--- config.mk ---
export PLATFORM = asap7
export DESIGN_NAME = muldiv_unit
export DESIGN_NICKNAME = d
export VERILOG_FILES = /design/src/rtl/muldiv_unit.sv
export SDC_FILE = /design/constraint.sdc
export NUM_CORES = 1
export LEC_CHECK = 0
export ABC_AREA = 1
export BUFFER_PORTS_ARGS = -buffer_cell BUFx2_ASAP7_75t_R
export CAP_MARGIN = 20
export CORE_AREA = 1.5 1.5 33.4 33.6
export CORNER = TC
export CTS_BUF_LIST = BUFx4_ASAP7_75t_R BUFx8_ASAP7_75t_R
export DETAILED_ROUTE_END_ITERATION = 8
export DIE_AREA = 0 0 34.9 35.1
export HOLD_SLACK_MARGIN = 10.0
export MAX_ROUTING_LAYER = M5
export PLACE_DENSITY = 0.49
export SKIP_CTS_REPAIR_TIMING = 1
export SLEW_MARGIN = 10
export SYNTH_ARGS = -nofsm -noshare
export SYNTH_HDL_FRONTEND = slang
export SYNTH_SLANG_ARGS = --single-unit
--- constraint.sdc ---
# times in ps, capacitances in fF
create_clock -name clk -period 598 [get_ports clk]
set_clock_uncertainty 20 [all_clocks]
set_input_delay 29.9 -clock clk [delete_from_list [all_inputs] [get_ports clk]]
set_output_delay 29.9 -clock clk [all_outputs]
set_load 2 [all_outputs]
--- src/rtl/muldiv_unit.sv ---
// Iterative MIPS multiply/divide unit with HI/LO registers.
// One shift-add or restoring-divide step per cycle, then a sign-fix cycle.
module muldiv_unit #(
    parameter int DWIDTH = 32
) (
    input  logic              clk,
    input  logic              rst,
    input  logic              start,
    input  logic [1:0]        op,
    input  logic [DWIDTH-1:0] a,
    input  logic [DWIDTH-1:0] b,
    input  logic              hi_we,
    input  logic              lo_we,
    input  logic [DWIDTH-1:0] wdata,
    output logic              busy,
    output logic              done,
    output logic [DWIDTH-1:0] hi,
    output logic [DWIDTH-1:0] lo
);

    localparam int W  = DWIDTH;
    localparam int CW = (W > 1) ? $clog2(W) : 1;
    localparam logic [CW-1:0] LAST = CW'(W - 1);

    typedef enum logic [1:0] {
        S_IDLE,
        S_CALC,
        S_FIX
    } state_t;

    state_t        state;
    state_t        state_nxt;
    logic          busy_nxt;
    logic          done_nxt;

    logic [CW-1:0] count;
    logic          is_div;
    logic          neg_a;
    logic          neg_b;
    logic          div_zero;
    logic [W-1:0]  mcand;
    logic [W-1:0]  acc_hi;
    logic [W-1:0]  acc_lo;

    logic          op_signed;
    logic [W-1:0]  abs_a;
    logic [W-1:0]  abs_b;

    logic [W:0]    mul_sum;
    logic [W-1:0]  mul_hi;
    logic [W-1:0]  mul_lo;

    logic [W:0]    div_sh;
    logic [W+1:0]  div_diff;
    logic          div_ok;
    logic [W-1:0]  div_hi;
    logic [W-1:0]  div_lo;

    logic            neg_res;
    logic [2*W-1:0]  prod;
    logic [2*W-1:0]  prod_fix;
    logic [W-1:0]    q_fix;
    logic [W-1:0]    r_fix;
    logic [W-1:0]    res_hi;
    logic [W-1:0]    res_lo;

    // Signed ops iterate on magnitudes; unsigned ops pass operands through.
    assign op_signed = ~op[0];
    assign abs_a = (op_signed && a[W-1]) ? -a : a;
    assign abs_b = (op_signed && b[W-1]) ? -b : b;

    // Multiply step: add multiplicand into upper half on LSB, shift right.
    assign mul_sum = {1'b0, acc_hi}
                   + (acc_lo[0] ? {1'b0, mcand} : '0);
    assign mul_hi  = mul_sum[W:1];
    assign mul_lo  = {mul_sum[0], acc_lo[W-1:1]};

    // Divide step: shift in next dividend bit, subtract if it fits.
    assign div_sh   = {acc_hi, acc_lo[W-1]};
    assign div_diff = {1'b0, div_sh} - {2'b00, mcand};
    assign div_ok   = ~div_diff[W+1];
    assign div_hi   = div_ok ? div_diff[W-1:0] : div_sh[W-1:0];
    assign div_lo   = {acc_lo[W-2:0], div_ok};

    // Sign correction applied in the FIX cycle.
    assign neg_res  = neg_a ^ neg_b;
    assign prod     = {acc_hi, acc_lo};
    assign prod_fix = neg_res ? -prod : prod;
    assign q_fix    = div_zero ? '1 : (neg_res ? -acc_lo : acc_lo);
    assign r_fix    = neg_a ? -acc_hi : acc_hi;
    assign res_hi   = is_div ? r_fix : prod_fix[2*W-1:W];
    assign res_lo   = is_div ? q_fix : prod_fix[W-1:0];

    // State, busy and done registers.
    always_ff @(posedge clk or posedge rst) begin
        if (rst) begin
            state <= S_IDLE;
            busy  <= 1'b0;
            done  <= 1'b0;
        end else begin
            state <= state_nxt;
            busy  <= busy_nxt;
            done  <= done_nxt;
        end
    end

    // Next-state logic for IDLE -> CALC -> FIX -> IDLE.
    always_comb begin
        state_nxt = state;
        busy_nxt  = busy;
        done_nxt  = 1'b0;
        unique case (state)
            S_IDLE: begin
                if (start) begin
                    state_nxt = S_CALC;
                    busy_nxt  = 1'b1;
                end
            end
            S_CALC: begin
                if (count == LAST) begin
                    state_nxt = S_FIX;
                end
            end
            S_FIX: begin
                state_nxt = S_IDLE;
                busy_nxt  = 1'b0;
                done_nxt  = 1'b1;
            end
            default: begin
                state_nxt = S_IDLE;
                busy_nxt  = 1'b0;
            end
        endcase
    end

    // Operand capture at start and one iteration per CALC cycle.
    always_ff @(posedge clk or posedge rst) begin
        if (rst) begin
            count    <= '0;
            is_div   <= 1'b0;
            neg_a    <= 1'b0;
            neg_b    <= 1'b0;
            div_zero <= 1'b0;
            mcand    <= '0;
            acc_hi   <= '0;
            acc_lo   <= '0;
        end else begin
            unique case (state)
                S_IDLE: begin
                    if (start) begin
                        count    <= '0;
                        is_div   <= op[1];
                        neg_a    <= op_signed & a[W-1];
                        neg_b    <= op_signed & b[W-1];
                        div_zero <= (b == '0);
                        mcand    <= abs_b;
                        acc_hi   <= '0;
                        acc_lo   <= abs_a;
                    end
                end
                S_CALC: begin
                    count <= count + CW'(1);
                    if (is_div) begin
                        acc_hi <= div_hi;
                        acc_lo <= div_lo;
                    end else begin
                        acc_hi <= mul_hi;
                        acc_lo <= mul_lo;
                    end
                end
                default: begin
                end
            endcase
        end
    end

    // HI/LO: result write in FIX, MTHI/MTLO honoured only in IDLE.
    always_ff @(posedge clk or posedge rst) begin
        if (rst) begin
            hi <= '0;
            lo <= '0;
        end else if (state == S_FIX) begin
            hi <= res_hi;
            lo <= res_lo;
        end else if (state == S_IDLE) begin
            if (hi_we) hi <= wdata;
            if (lo_we) lo <= wdata;
        end
    end

endmodule

## Word-level counts from Yosys, hierarchy flattened

Cells that the tools add are included.

| cells by class | value |
|---|---|
| $add $sub $neg | 8 |
| equal/unequal tests | 5 |
| muxes and demuxes | 30 |
| bitwise gates (word level) | 6 |
| reduce and logical (&&, ||, !) cells | 14 |

Operators by type and width:

| cell | number |
|---|---|
| 32-bit 2-to-1 mux | 19 |
| 32-bit negation | 4 |
| 32-bit one-hot mux with 2 select lines | 2 |
| 64-bit 2-to-1 mux | 1 |
| 64-bit negation | 1 |
| 33-bit by 32-bit subtractor with 34-bit output | 1 |
| 32-bit by 32-bit adder with 33-bit output | 1 |
| 32-bit logical NOT | 1 |
| 2-bit AND reduction | 6 |
| 5-bit one-hot mux with 2 select lines | 1 |
| 2-bit nonzero test | 4 |
| 5-bit by 1-bit adder with 5-bit output, second input constant | 1 |
| 5-bit equality test, second input constant | 1 |
| 5-bit 2-to-1 mux | 1 |
| 2-bit 2-to-1 mux | 2 |
| 2-bit inequality test, second input constant | 2 |
| 2-bit one-hot mux with 2 select lines | 1 |
| 1-bit inverter | 3 |
| 1-bit bitwise AND | 2 |
| 2-bit by 1-bit equality test with 1-bit output, second input constant | 1 |
| 2-bit equality test, second input constant | 1 |
| 1-bit logical AND | 2 |
| 2-bit logical NOT | 1 |
| 1-bit 2-to-1 mux | 2 |
| other kinds (2) | 2 |

| word-level totals | value |
|---|---|
| register bits after elaboration | 173 |
| bits of input ports | 103 |
| output and inout bits | 66 |
| word-level logic and storage cells | 76 |

## Logic depth before layout (Yosys ltp)

Gate-level depths: netlist of the first run.

| logic depth | value |
|---|---|
| depth in word-level cells | 5 |
| mapped depth | 16 |
| depth with buffers taken out | 14 |

## Worst setup path after synthesis of the first run

OpenSTA, ideal clock, no wires.

| timing path | value |
|---|---|
| kind | register -> register |
| from | register acc_hi[0] |
| to | register acc_hi[17] |
| setup time | 28.2 ps |
| data arrival time | 399.6 ps |
| data required time | 549.8 ps |
| setup slack | 150.2 ps |
| cell stages (with the launch flop) | 13 |
| path buffers | 0 |
| period minus slack after synthesis | 447.8 ps |
| cells stage by stage | DFFASRHQNx1 > INVx1 > NAND2x1 > FAx1 > AOI211x1 > NOR2x1 > AOI21x1 > OAI21x1 > NAND2x1 > AO21x1 > AOI21x1 > AOI21x1 > OAI21x1 |

| between the ends | value |
|---|---|
| cells in the longest elaborated chain, start to end | 4 |
| elaborated cells between the ends (all ways) | 5 |
| those cells by class | 2 x add/sub; 3 x mux |

Ends and longest elaborated chain:

| item | line | text |
|---|---|---|
| start, declared | 42 | `logic [W-1:0] acc_hi;` |
| start signal, assigned | 164 | `acc_hi <= div_hi;` |
| start signal, assigned | 167 | `acc_hi <= mul_hi;` |
| 33-bit by 32-bit subtractor with 34-bit output | 80 | `assign div_diff = {1'b0, div_sh} - {2'b00, mcand};` |
| 32-bit 2-to-1 mux | 82 | `assign div_hi = div_ok ? div_diff[W-1:0] : div_sh[W-1:0];` |
| 32-bit 2-to-1 mux (*) | 163 | `if (is_div) begin` |
| 32-bit one-hot mux with 2 select lines (*) | 148 | `unique case (state)` |

Mark *: on every way between the ends. The rest lies on a longest branch, timed or not.
A chain may end at the register's enable or synchronous reset.

## Worst setup path in the final report of the first run

| timing path | value |
|---|---|
| from | register acc_hi[0] |
| to | register acc_hi[18] |

The elaborated chain is that of the path after synthesis.

==> results.cfg, run 1 <==
[sta]
setup_viol = 0
rsz0062_at_grt = false
max_slew_margin = 0.2216
hold_viol_final = 0
period_minus_slack_ps = 511.2
setup_tns_ps = 0
timing.final.max_slew_violations = 0
timing.fmax_ghz = 1.956
min_period_over_period = 0.8548
tightestPinTransition_ps = 249.1

[detailed_routing]
dr.first_iter.drc_count = 381
dr.pass1.iters = 4
post_drt_via_cell_ratio = 6.959
wl_m4_microns = 707
drcViolationCount = 0
m3_length_microns = 4112
ant_nets = 0
wl_per_cell_microns = 2.609
wirelength_m2_microns = 4306
vias = 24600
totalWireLength_microns = 9223

[worst_setup_path]
ff2ff_path_depth = 13
r2r-start = acc_hi[0]
cp.arrival_ps = 541
r2r-end = acc_hi[18]
crit_path_cell_trace = INVx1 -> OAI22x1 -> OAI21x1 -> AOI21x1 -> OAI21x1 -> AOI21x1 -> INVx1 -> AOI21x1 -> BUFx3 -> NOR2x1 -> NOR2x1 -> OAI21x1 -> OAI21x1
slowest_delay_ps = 93
crit_type = flip-flop to flip-flop
r2r_slack_ps = 87
cp-start-kind = flip-flop
crit_top_cell = OAI21x1
slowest_stage = DFFASRHQNx1
required_ps = 628
endpoint_kind = flip-flop
path_max_fanout = 21

[logic_synthesis]
synth_cell_types = 42
syn_avg_cell_area_sq_um = 0.1120
synthMostInstantiatedCell = INVx1
synth_top_area_frac = 0.2170
synth_cells = 2699
ys_top_cells_by_area = DFFASRHQNx1 22%, OAI21x1 11%, NAND2x1 8.9%
synth_ff_type = DFFASRHQNx1
yosys.area.top_type = DFFASRHQNx1
ys_warn_count = 1
synth-async-reset-ratio = 1.000
ys_ff_latch = 173
yosysSeqAreaShare = 0.2170
syn_area_sq_um = 302.2
yosys-top-cells-count = 390 x INVx1, 308 x NAND2x1, 277 x OAI21x1

[cells_and_area]
diodes = 0
multi_input_area_sq_um = 206.7
final_cell_count_no_fill = 3535
seq_area_sq_um = 65.58
stdcell_area_sq_um = 348.8
area_growth_pct = 15.39
fillers = 5291
drive_gt1_frac = 0.2877
final_core_util = 0.3436
final_nets = 3331

[cts]
h-tree-depth = 4
cts-root-buf = BUFx8
clock_path_buffers = 2
numCtsBuffers = 17
cts_tree = built
cts.sinks = 173
insertion_delay_ps = 77
clk_pin_slew_worst_paths_ps = 24

[floorplanning]
rows = 118
die_w_microns = 34.90
die_height_microns = 35.10
fp.coreArea_sq_um = 1015
io_pins = 169
start_util = 0.2977
die_area_sq_um = 1225

[placed_design]
post_dp_cell_area_sq_um = 323.4
place_congestion = 0.6810
placedCellCount = 3242
hpwlAfterDp_microns = 7453
port_buffers = 168

[pwr]
ir_worst_vdd_v = 0.004160
p_leak_nw = 244.5
p_per_area_nw_per_um2 = 15020
power_mw = 5.237

[global_route]
overflow = 0
track_usage = 0.1142
grt_pass1_vias = 20530
grt_max_degree = 112
grt_pass1_wl_microns = 13080

[worst_hold_path]
min_from = a[26]
hold_end = acc_lo[26]
hold_depth = 7
min_path_type = primary input to flip-flop

[run]
cap_violations = 0

[outcome]
status = finished clean
==> how the worst max path moves through the flow <==
stage	start	cells past startpoint	to	slack [ps]
finish	acc_hi[0]	13	acc_hi[18]	87
global placement	acc_hi[0]	13	acc_hi[16]	98
CTS	acc_hi[0]	13	acc_hi[18]	97
detailed placement	acc_hi[0]	13	acc_hi[16]	97
global route	acc_hi[0]	13	acc_hi[18]	67
floorplan	rst	1	acc_hi[0]	76
==> placed cells by master (no fill, tap or decap), types with 21 or more instances in the layout <==
cell / count
NAND2x1: 308
AND2x2: 149
INVx2: 26
NAND3x1: 32
NOR2x1: 276
OR3x1: 43
AO21x1: 266
XOR2x2: 105
BUFx2: 428
INVx1: 384
TIEHIx1: 173
NOR3x1: 21
DFFASRHQNx1: 173
AND3x1: 81
BUFx3: 38
OA21x2: 87
AOI21x1: 189
OAI21x1: 277
==> kinds of logic (layout without fill, tap and decap cells) <==
family | Yosys count | count (layout) | synth area share
compound gates | 876 | 876 | 0.3136
xor+xnor | 134 | 134 | 0.07159
fa+ha+maj | 7 | 7 | 0.003522
buf+inv | 549 | 917 | 0.09904
flops | 173 | 173 | 0.2170
other cells | 1 | 173 | 0.0001447
simple gates | 959 | 959 | 0.2951
==> through the flow <==
| step | hold WS [ps] | setup slack (ps) |
|---|---|---|
| after floorplan | 17.47 | 76.36 |
| after global placement | 27.36 | 97.77 |
| after detailed placement | 27.70 | 96.60 |
| after CTS | -57.38 | 96.97 |
| after global routing | 10.11 | 67.31 |
| final | 11.76 | 86.81 |
==> worst max-delay path: cells and delay by family, from the launching register on <==
family                 cells  cell delay [ps]
and+or+nand+nor            2               45
buffers and inverters      3              123
AOI/OAI and AO/OA          8              189
DFF                        1               93
==> state kept, by name (all words and copies together), names as in the netlist <==
signal	cells
acc_hi	32
acc_lo	32
hi	32
lo	32
mcand	32
count	5
state	2
busy	1
div_zero	1
done	1
is_div	1
neg_a	1
neg_b	1
==> area by class of cell <==
cell class	count	share of cell area
repair buffers	472	0.1022
multi-input cells	1976	0.5926
clock buffers	17	0.008528
inverters	413	0.05318
clock inverters	15	0.008988
tie cells	173	0.02170
well taps	296	0.02475
flip-flops and latches	173	0.1880
==> report_power, final <==
part           total (mW)  internal (mW)  switching [mW]
registers           0.877          0.596           0.281
logic                4.07           1.70            2.37
clock network       0.291          0.118           0.174
==> per-layer routing <==
metal,track usage,share of wire,up-vias
M1,-,-,9604
M2,0.2337,0.47,13890
M3,0.1582,0.45,1040
M4,0.02566,0.077,70
M5,0.01176,0.010,0
M6,-,0,0
M7,-,0,-
Note: power is estimated with default switching activity, not from simulation.
==> run 2: changes to the inputs <==
Settings changed: CELL_PAD_IN_SITES_DETAIL_PLACEMENT set to 0, CELL_PAD_IN_SITES_GLOBAL_PLACEMENT set to 2, PLACE_DENSITY 0.49 to 0.68.
==> results.cfg, run 2 (synthesis gave the netlist of run 1 again) <==
[sta]
max_slew_margin = 0.09535
timing.final.max_slew_violations = 0
hold_viol_final = 0
period_minus_slack_ps = 501.5
tightestPinTransition_ps = 289.5
setup_viol = 0
timing.fmax_ghz = 1.994
rsz0062_at_grt = false
setup_tns_ps = 0
min_period_over_period = 0.8386

[cells_and_area]
fillers = 5252
drive_gt1_frac = 0.2871
diodes = 0
layout_common_cells = 436 x BUFx2, 384 x INVx1, 308 x NAND2x1
area_growth_pct = 15.07
stdcell_area_sq_um = 347.8
final_nets = 3328
final_common_cell = BUFx2

[floorplanning]
die_area_sq_um = 1225
die_w_microns = 34.90
start_util = 0.2977
io_pins = 169
rows = 118
die_height_microns = 35.10
fp.coreArea_sq_um = 1015

[detailed_routing]
ant_nets = 0
wirelength_m2_microns = 4290
wl_per_cell_microns = 2.655
totalWireLength_microns = 9376
wl_m4_microns = 668
drcViolationCount = 0
dr.first_iter.drc_count = 348
m3_length_microns = 4281
post_drt_via_cell_ratio = 7.007
dr.pass1.iters = 4
vias = 24750

[worst_setup_path]
endpoint_kind = flip-flop
path_delay_family = simple AND/OR/NAND/NOR gates
crit_path_cell_trace = BUFx6f -> NOR2x1 -> NOR2x1 -> INVx1 -> NAND2x1 -> NOR2x1 -> NAND2x1 -> NOR2x1 -> NAND2x1 -> INVx1 -> OAI21x1 -> NAND3x1 -> AOI21x1 -> NOR2x1 -> OAI21x1
r2r_slack_ps = 96
cp.arrival_ps = 531
slowest_stage = DFFASRHQNx1
cp-start-kind = flip-flop
path_max_fanout = 43
crit_type = flip-flop to flip-flop
crit_top_cell = NOR2x1
crit_buf_inv = 3
required_ps = 627
slowest_delay_ps = 92

[pwr]
p_leak_nw = 243.8
power_mw = 5.226
ir_worst_vdd_v = 0.003608
p_per_area_nw_per_um2 = 15030

[run]
cap_violations = 0

[cts]
cts-root-buf = BUFx8
insertion_delay_ps = 75
h-tree-depth = 4
cts.sinks = 173
cts_tree = built
clock_path_buffers = 2
clk_pin_slew_worst_paths_ps = 21
numCtsBuffers = 17

[worst_hold_path]
min_path_type = primary input to flip-flop

[placed_design]
place_congestion = 0.6795
port_buffers = 168
post_dp_cell_area_sq_um = 322.6
hpwlAfterDp_microns = 7575

[global_route]
grt_pass1_vias = 20820
grt_max_degree = 76
track_usage = 0.1155
overflow = 0
grt_pass1_wl_microns = 13230

[outcome]
status = finished clean
run 2: metal layers:
layer	global-route usage	share of wire	up-vias
M7	-	0	-
M6	-	0	0
M5	0.01420	0.015	0
M4	0.02238	0.071	86
M3	0.1650	0.46	1050
M2	0.2316	0.46	14010
M1	-	-	9597
run 2: through the flow:
stage / utilization / worst slack [ps] / hold slack, ps / cells
3_3_place_gp: 0.3178 / 108.8 / 36.68 / 3231
6_report: 0.3426 / 96.49 / 13.14 / 3532
3_5_place_dp: 0.3178 / 104.1 / 37.78 / 3231
2_1_floorplan: - / 76.36 / 17.47 / 2871
5_1_grt: 0.3426 / 77.16 / 10.43 / 3532
4_1_cts: 0.3229 / 102.7 / -52.58 / 3263
run 2: path summary, 6_finish.rpt:
kind                       startpoint         end  cells past startpoint
setup reg to reg            acc_lo[0]  acc_hi[30]                     15
hold reg to reg                lo[18]      lo[18]                      1
min in group asynchronous         rst      hi[10]                      6
max in group asynchronous         rst       hi[1]                      7
setup / recovery            acc_lo[0]  acc_hi[30]                     15
hold / removal                  a[25]  acc_lo[26]                      7
run 2: report_power, final:
group	internal (mW)	leakage (nW)	switching, mW	total (mW)
clock	0.118	6.59	0.162	0.280
combinational	1.70	207	2.34	4.04
sequential	0.596	30.0	0.306	0.902
run 2: final cells by class:
class	instances	area (sq um)	area share
multi-input combinational	1976	206.7	0.5943
sequential	173	65.58	0.1886
timing repair buffer	469	35.55	0.1022
inverter	413	18.55	0.05333
tap	296	8.631	0.02482
tie	173	7.567	0.02176
clock buffer	18	3.076	0.008846
clock inverter	14	2.129	0.006121
run 2: worst min-delay path: cells and delay by family:
kind | cells | cell delay, ps
and+or+nand+nor | 1 | 12
buffers and inverters | 3 | 41
AOI/OAI and AO/OA | 3 | 37
==> run 3: changes to the inputs <==
Settings changed: ABC_AREA 1 to 0, CORE_AREA 1.5 1.5 33.4 33.6 to 1.5 1.5 31.6 31.8, DIE_AREA 0 0 34.9 35.1 to 0 0 33.1 33.3, PLACE_DENSITY 0.68 to 0.7.
Clock period 598 ps to 402 ps, I/O delays scaled along.
==> results.cfg, run 3 <==
[floorplanning]
die_w_microns = 33.10
rows = 111
die_area_sq_um = 1102
io_pins = 169
fp.coreArea_sq_um = 901.4
die_height_microns = 33.30
start_util = 0.2984

[global_route]
track_usage = 0.1159
grt_pass1_wl_microns = 12250
grt_max_degree = 65
grt_pass1_vias = 20450
overflow = 0

[detailed_routing]
wirelength_m2_microns = 3862
ant_nets = 0
drcViolationCount = 0
dr.first_iter.drc_count = 565
wl_per_cell_microns = 2.566
totalWireLength_microns = 8754
post_drt_via_cell_ratio = 7.214
dr.pass1.iters = 5
vias = 24610
wl_m4_microns = 680
m3_length_microns = 4084

[logic_synthesis]
yosys-top-cells-count = 213 x XNOR2x2, 210 x AO21x1, 177 x BUFx2
syn_area_sq_um = 269.0
yosysSeqAreaShare = 0.2438
synth-async-reset-ratio = 1.000
synth_ff_type = DFFASRHQNx1
synthMostInstantiatedCell = XNOR2x2
synth_top_area_frac = 0.2438
ys_top_cells_by_area = DFFASRHQNx1 24%, XNOR2x2 13%, AO21x1 6.8%
ys_warn_count = 1
yosys.area.top_type = DFFASRHQNx1
syn_avg_cell_area_sq_um = 0.1233
synth_cells = 2181
ys_ff_latch = 173
synth_cell_types = 39

[worst_hold_path]
min_from = a[29]
min_path_type = primary input to flip-flop

[placed_design]
hpwlAfterDp_microns = 6839
place_congestion = 0.6914
placedCellCount = 3039
port_buffers = 168
dpl_worst_slack_ps = -78.56

[sta]
min_period_over_period = 1.192
hold_viol_final = 0
max_slew_margin = 0.5778
timing.fmax_ghz = 2.087
setup_viol = 41
tightestPinTransition_ps = 135.1
timing.final.max_slew_violations = 0
rsz0062_at_grt = true
period_minus_slack_ps = 479.2
layout_setup_ws_ps = -77.25

[pwr]
ir_worst_vdd_v = 0.006327
power_mw = 8.631
p_leak_nw = 288.1
p_per_area_nw_per_um2 = 24080

[cts]
clock_path_buffers = 2
insertion_delay_ps = 74
numCtsBuffers = 17
cts.sinks = 173
h-tree-depth = 4
cts-root-buf = BUFx8
cts_tree = built
clk_pin_slew_worst_paths_ps = 21

[cells_and_area]
layout_common_cells = 460 x BUFx2, 407 x BUFx3, 213 x XNOR2x2
area_growth_pct = 33.26
final_cell_count_no_fill = 3412
drive_gt1_frac = 0.5600
diodes = 0
fillers = 4636
final_core_util = 0.3977
final_nets = 3227
final_common_cell = BUFx2

[worst_setup_path]
slowest_stage = DFFASRHQNx1
path_delay_family = compound AO/OA/AOI/OAI gates
cp-start-kind = flip-flop
crit_path_start = acc_lo[0]
endpoint_kind = flip-flop
crit_type = flip-flop to flip-flop
slowest_delay_ps = 70
path_max_fanout = 8
r2r-start = acc_lo[0]
required_ps = 438
crit_buf_inv = 3
crit_path_cell_trace = BUFx3 -> BUFx6f -> BUFx6f -> AO21x1 -> AND3x1 -> OR3x1 -> AO22x2 -> AO221x1 -> AO21x2 -> AO21x2 -> AO221x1 -> XOR2x2 -> AO222x2
cp.arrival_ps = 515

[outcome]
violations = negative setup slack
status = finished, violations left

[run]
cap_violations = 0
## run 3: cell types whose count changed after synthesis, moves of 80 or more
cell and delta:
OAI21x1 -250, INVx1 -214, XNOR2x2 +194, NOR2x1 -181, NAND2x1 -180, AOI21x1 -129, BUFx2 +80
## run 3: final timing paths
check / end / slack (ps) / cells past startpoint
setup / recovery: acc_hi[30] / -77 / 13
hold / removal: acc_lo[31] / 13 / 6
setup reg to reg: acc_hi[30] / -77 / 13
hold reg to reg: state[1] / 44 / 1
max in group asynchronous: acc_hi[12] / 273 / 7
min in group asynchronous: count[1] / 28 / 7
## run 3: final cells by class
class                           count  area (sq um)  area share
Clock buffer                       17         2.974    0.008297
Clock inverter                     14         2.770    0.007728
Inverter                          176         7.902     0.02205
Multi-Input combinational cell   1653         184.7      0.5153
Sequential cell                   173         65.58      0.1829
Tap cell                          278         8.106     0.02261
Tie cell                          173         7.567     0.02111
Timing Repair Buffer              928         78.86      0.2200
## run 3: per-layer routing
| layer | global-route usage | part of all wire |
|---|---|---|
| M2 | 0.2326 | 0.44 |
| M3 | 0.1667 | 0.47 |
| M4 | 0.02100 | 0.078 |
| M5 | 0.01429 | 0.015 |
| M6 | - | 0 |
| M7 | - | 0 |
## run 3: cells by family (layout without fill, tap and decap cells)
logic type,Yosys count,in the layout,synth area share
XOR/XNOR,253,253,0.1508
AND/OR/NAND/NOR,690,690,0.2307
AO/OA/AOI/OAI,673,673,0.2789
buffers and inverters,354,1135,0.07691
flip-flops,173,173,0.2438
adder cells (fa/ha/maj),37,37,0.01859
other,1,173,0.0001626
## run 3: stage by stage
stage	instance area [sq um]	TNS, ps	hold WS [ps]
after floorplan	278.4	-4175	9.933
after global placement	323.4	-3287	23.98
after detailed placement	323.4	-3632	26.53
after CTS	329.2	-2957	-61.38
after global routing	358.5	-2274	10.51
final	358.5	-1899	13.18
## run 3: worst reg2reg max path: cells and delay by family (launching register included)
family,cells,stage delay (ps)
xor gates and xnor gates,1,34
AOI/OAI and AO/OA,7,210
DFF,1,70
and+or+nand+nor,2,53
buffers and inverters,3,76
## run 3: report_power, final
group / total (mW) / switching (mW) / internal [mW] / leakage, nW
clock network: 0.413 / 0.241 / 0.172 / 6.44
registers: 1.13 / 0.225 / 0.905 / 31.2
logic: 7.09 / 3.10 / 3.98 / 250
total: 8.63 / 3.57 / 5.06 / 288
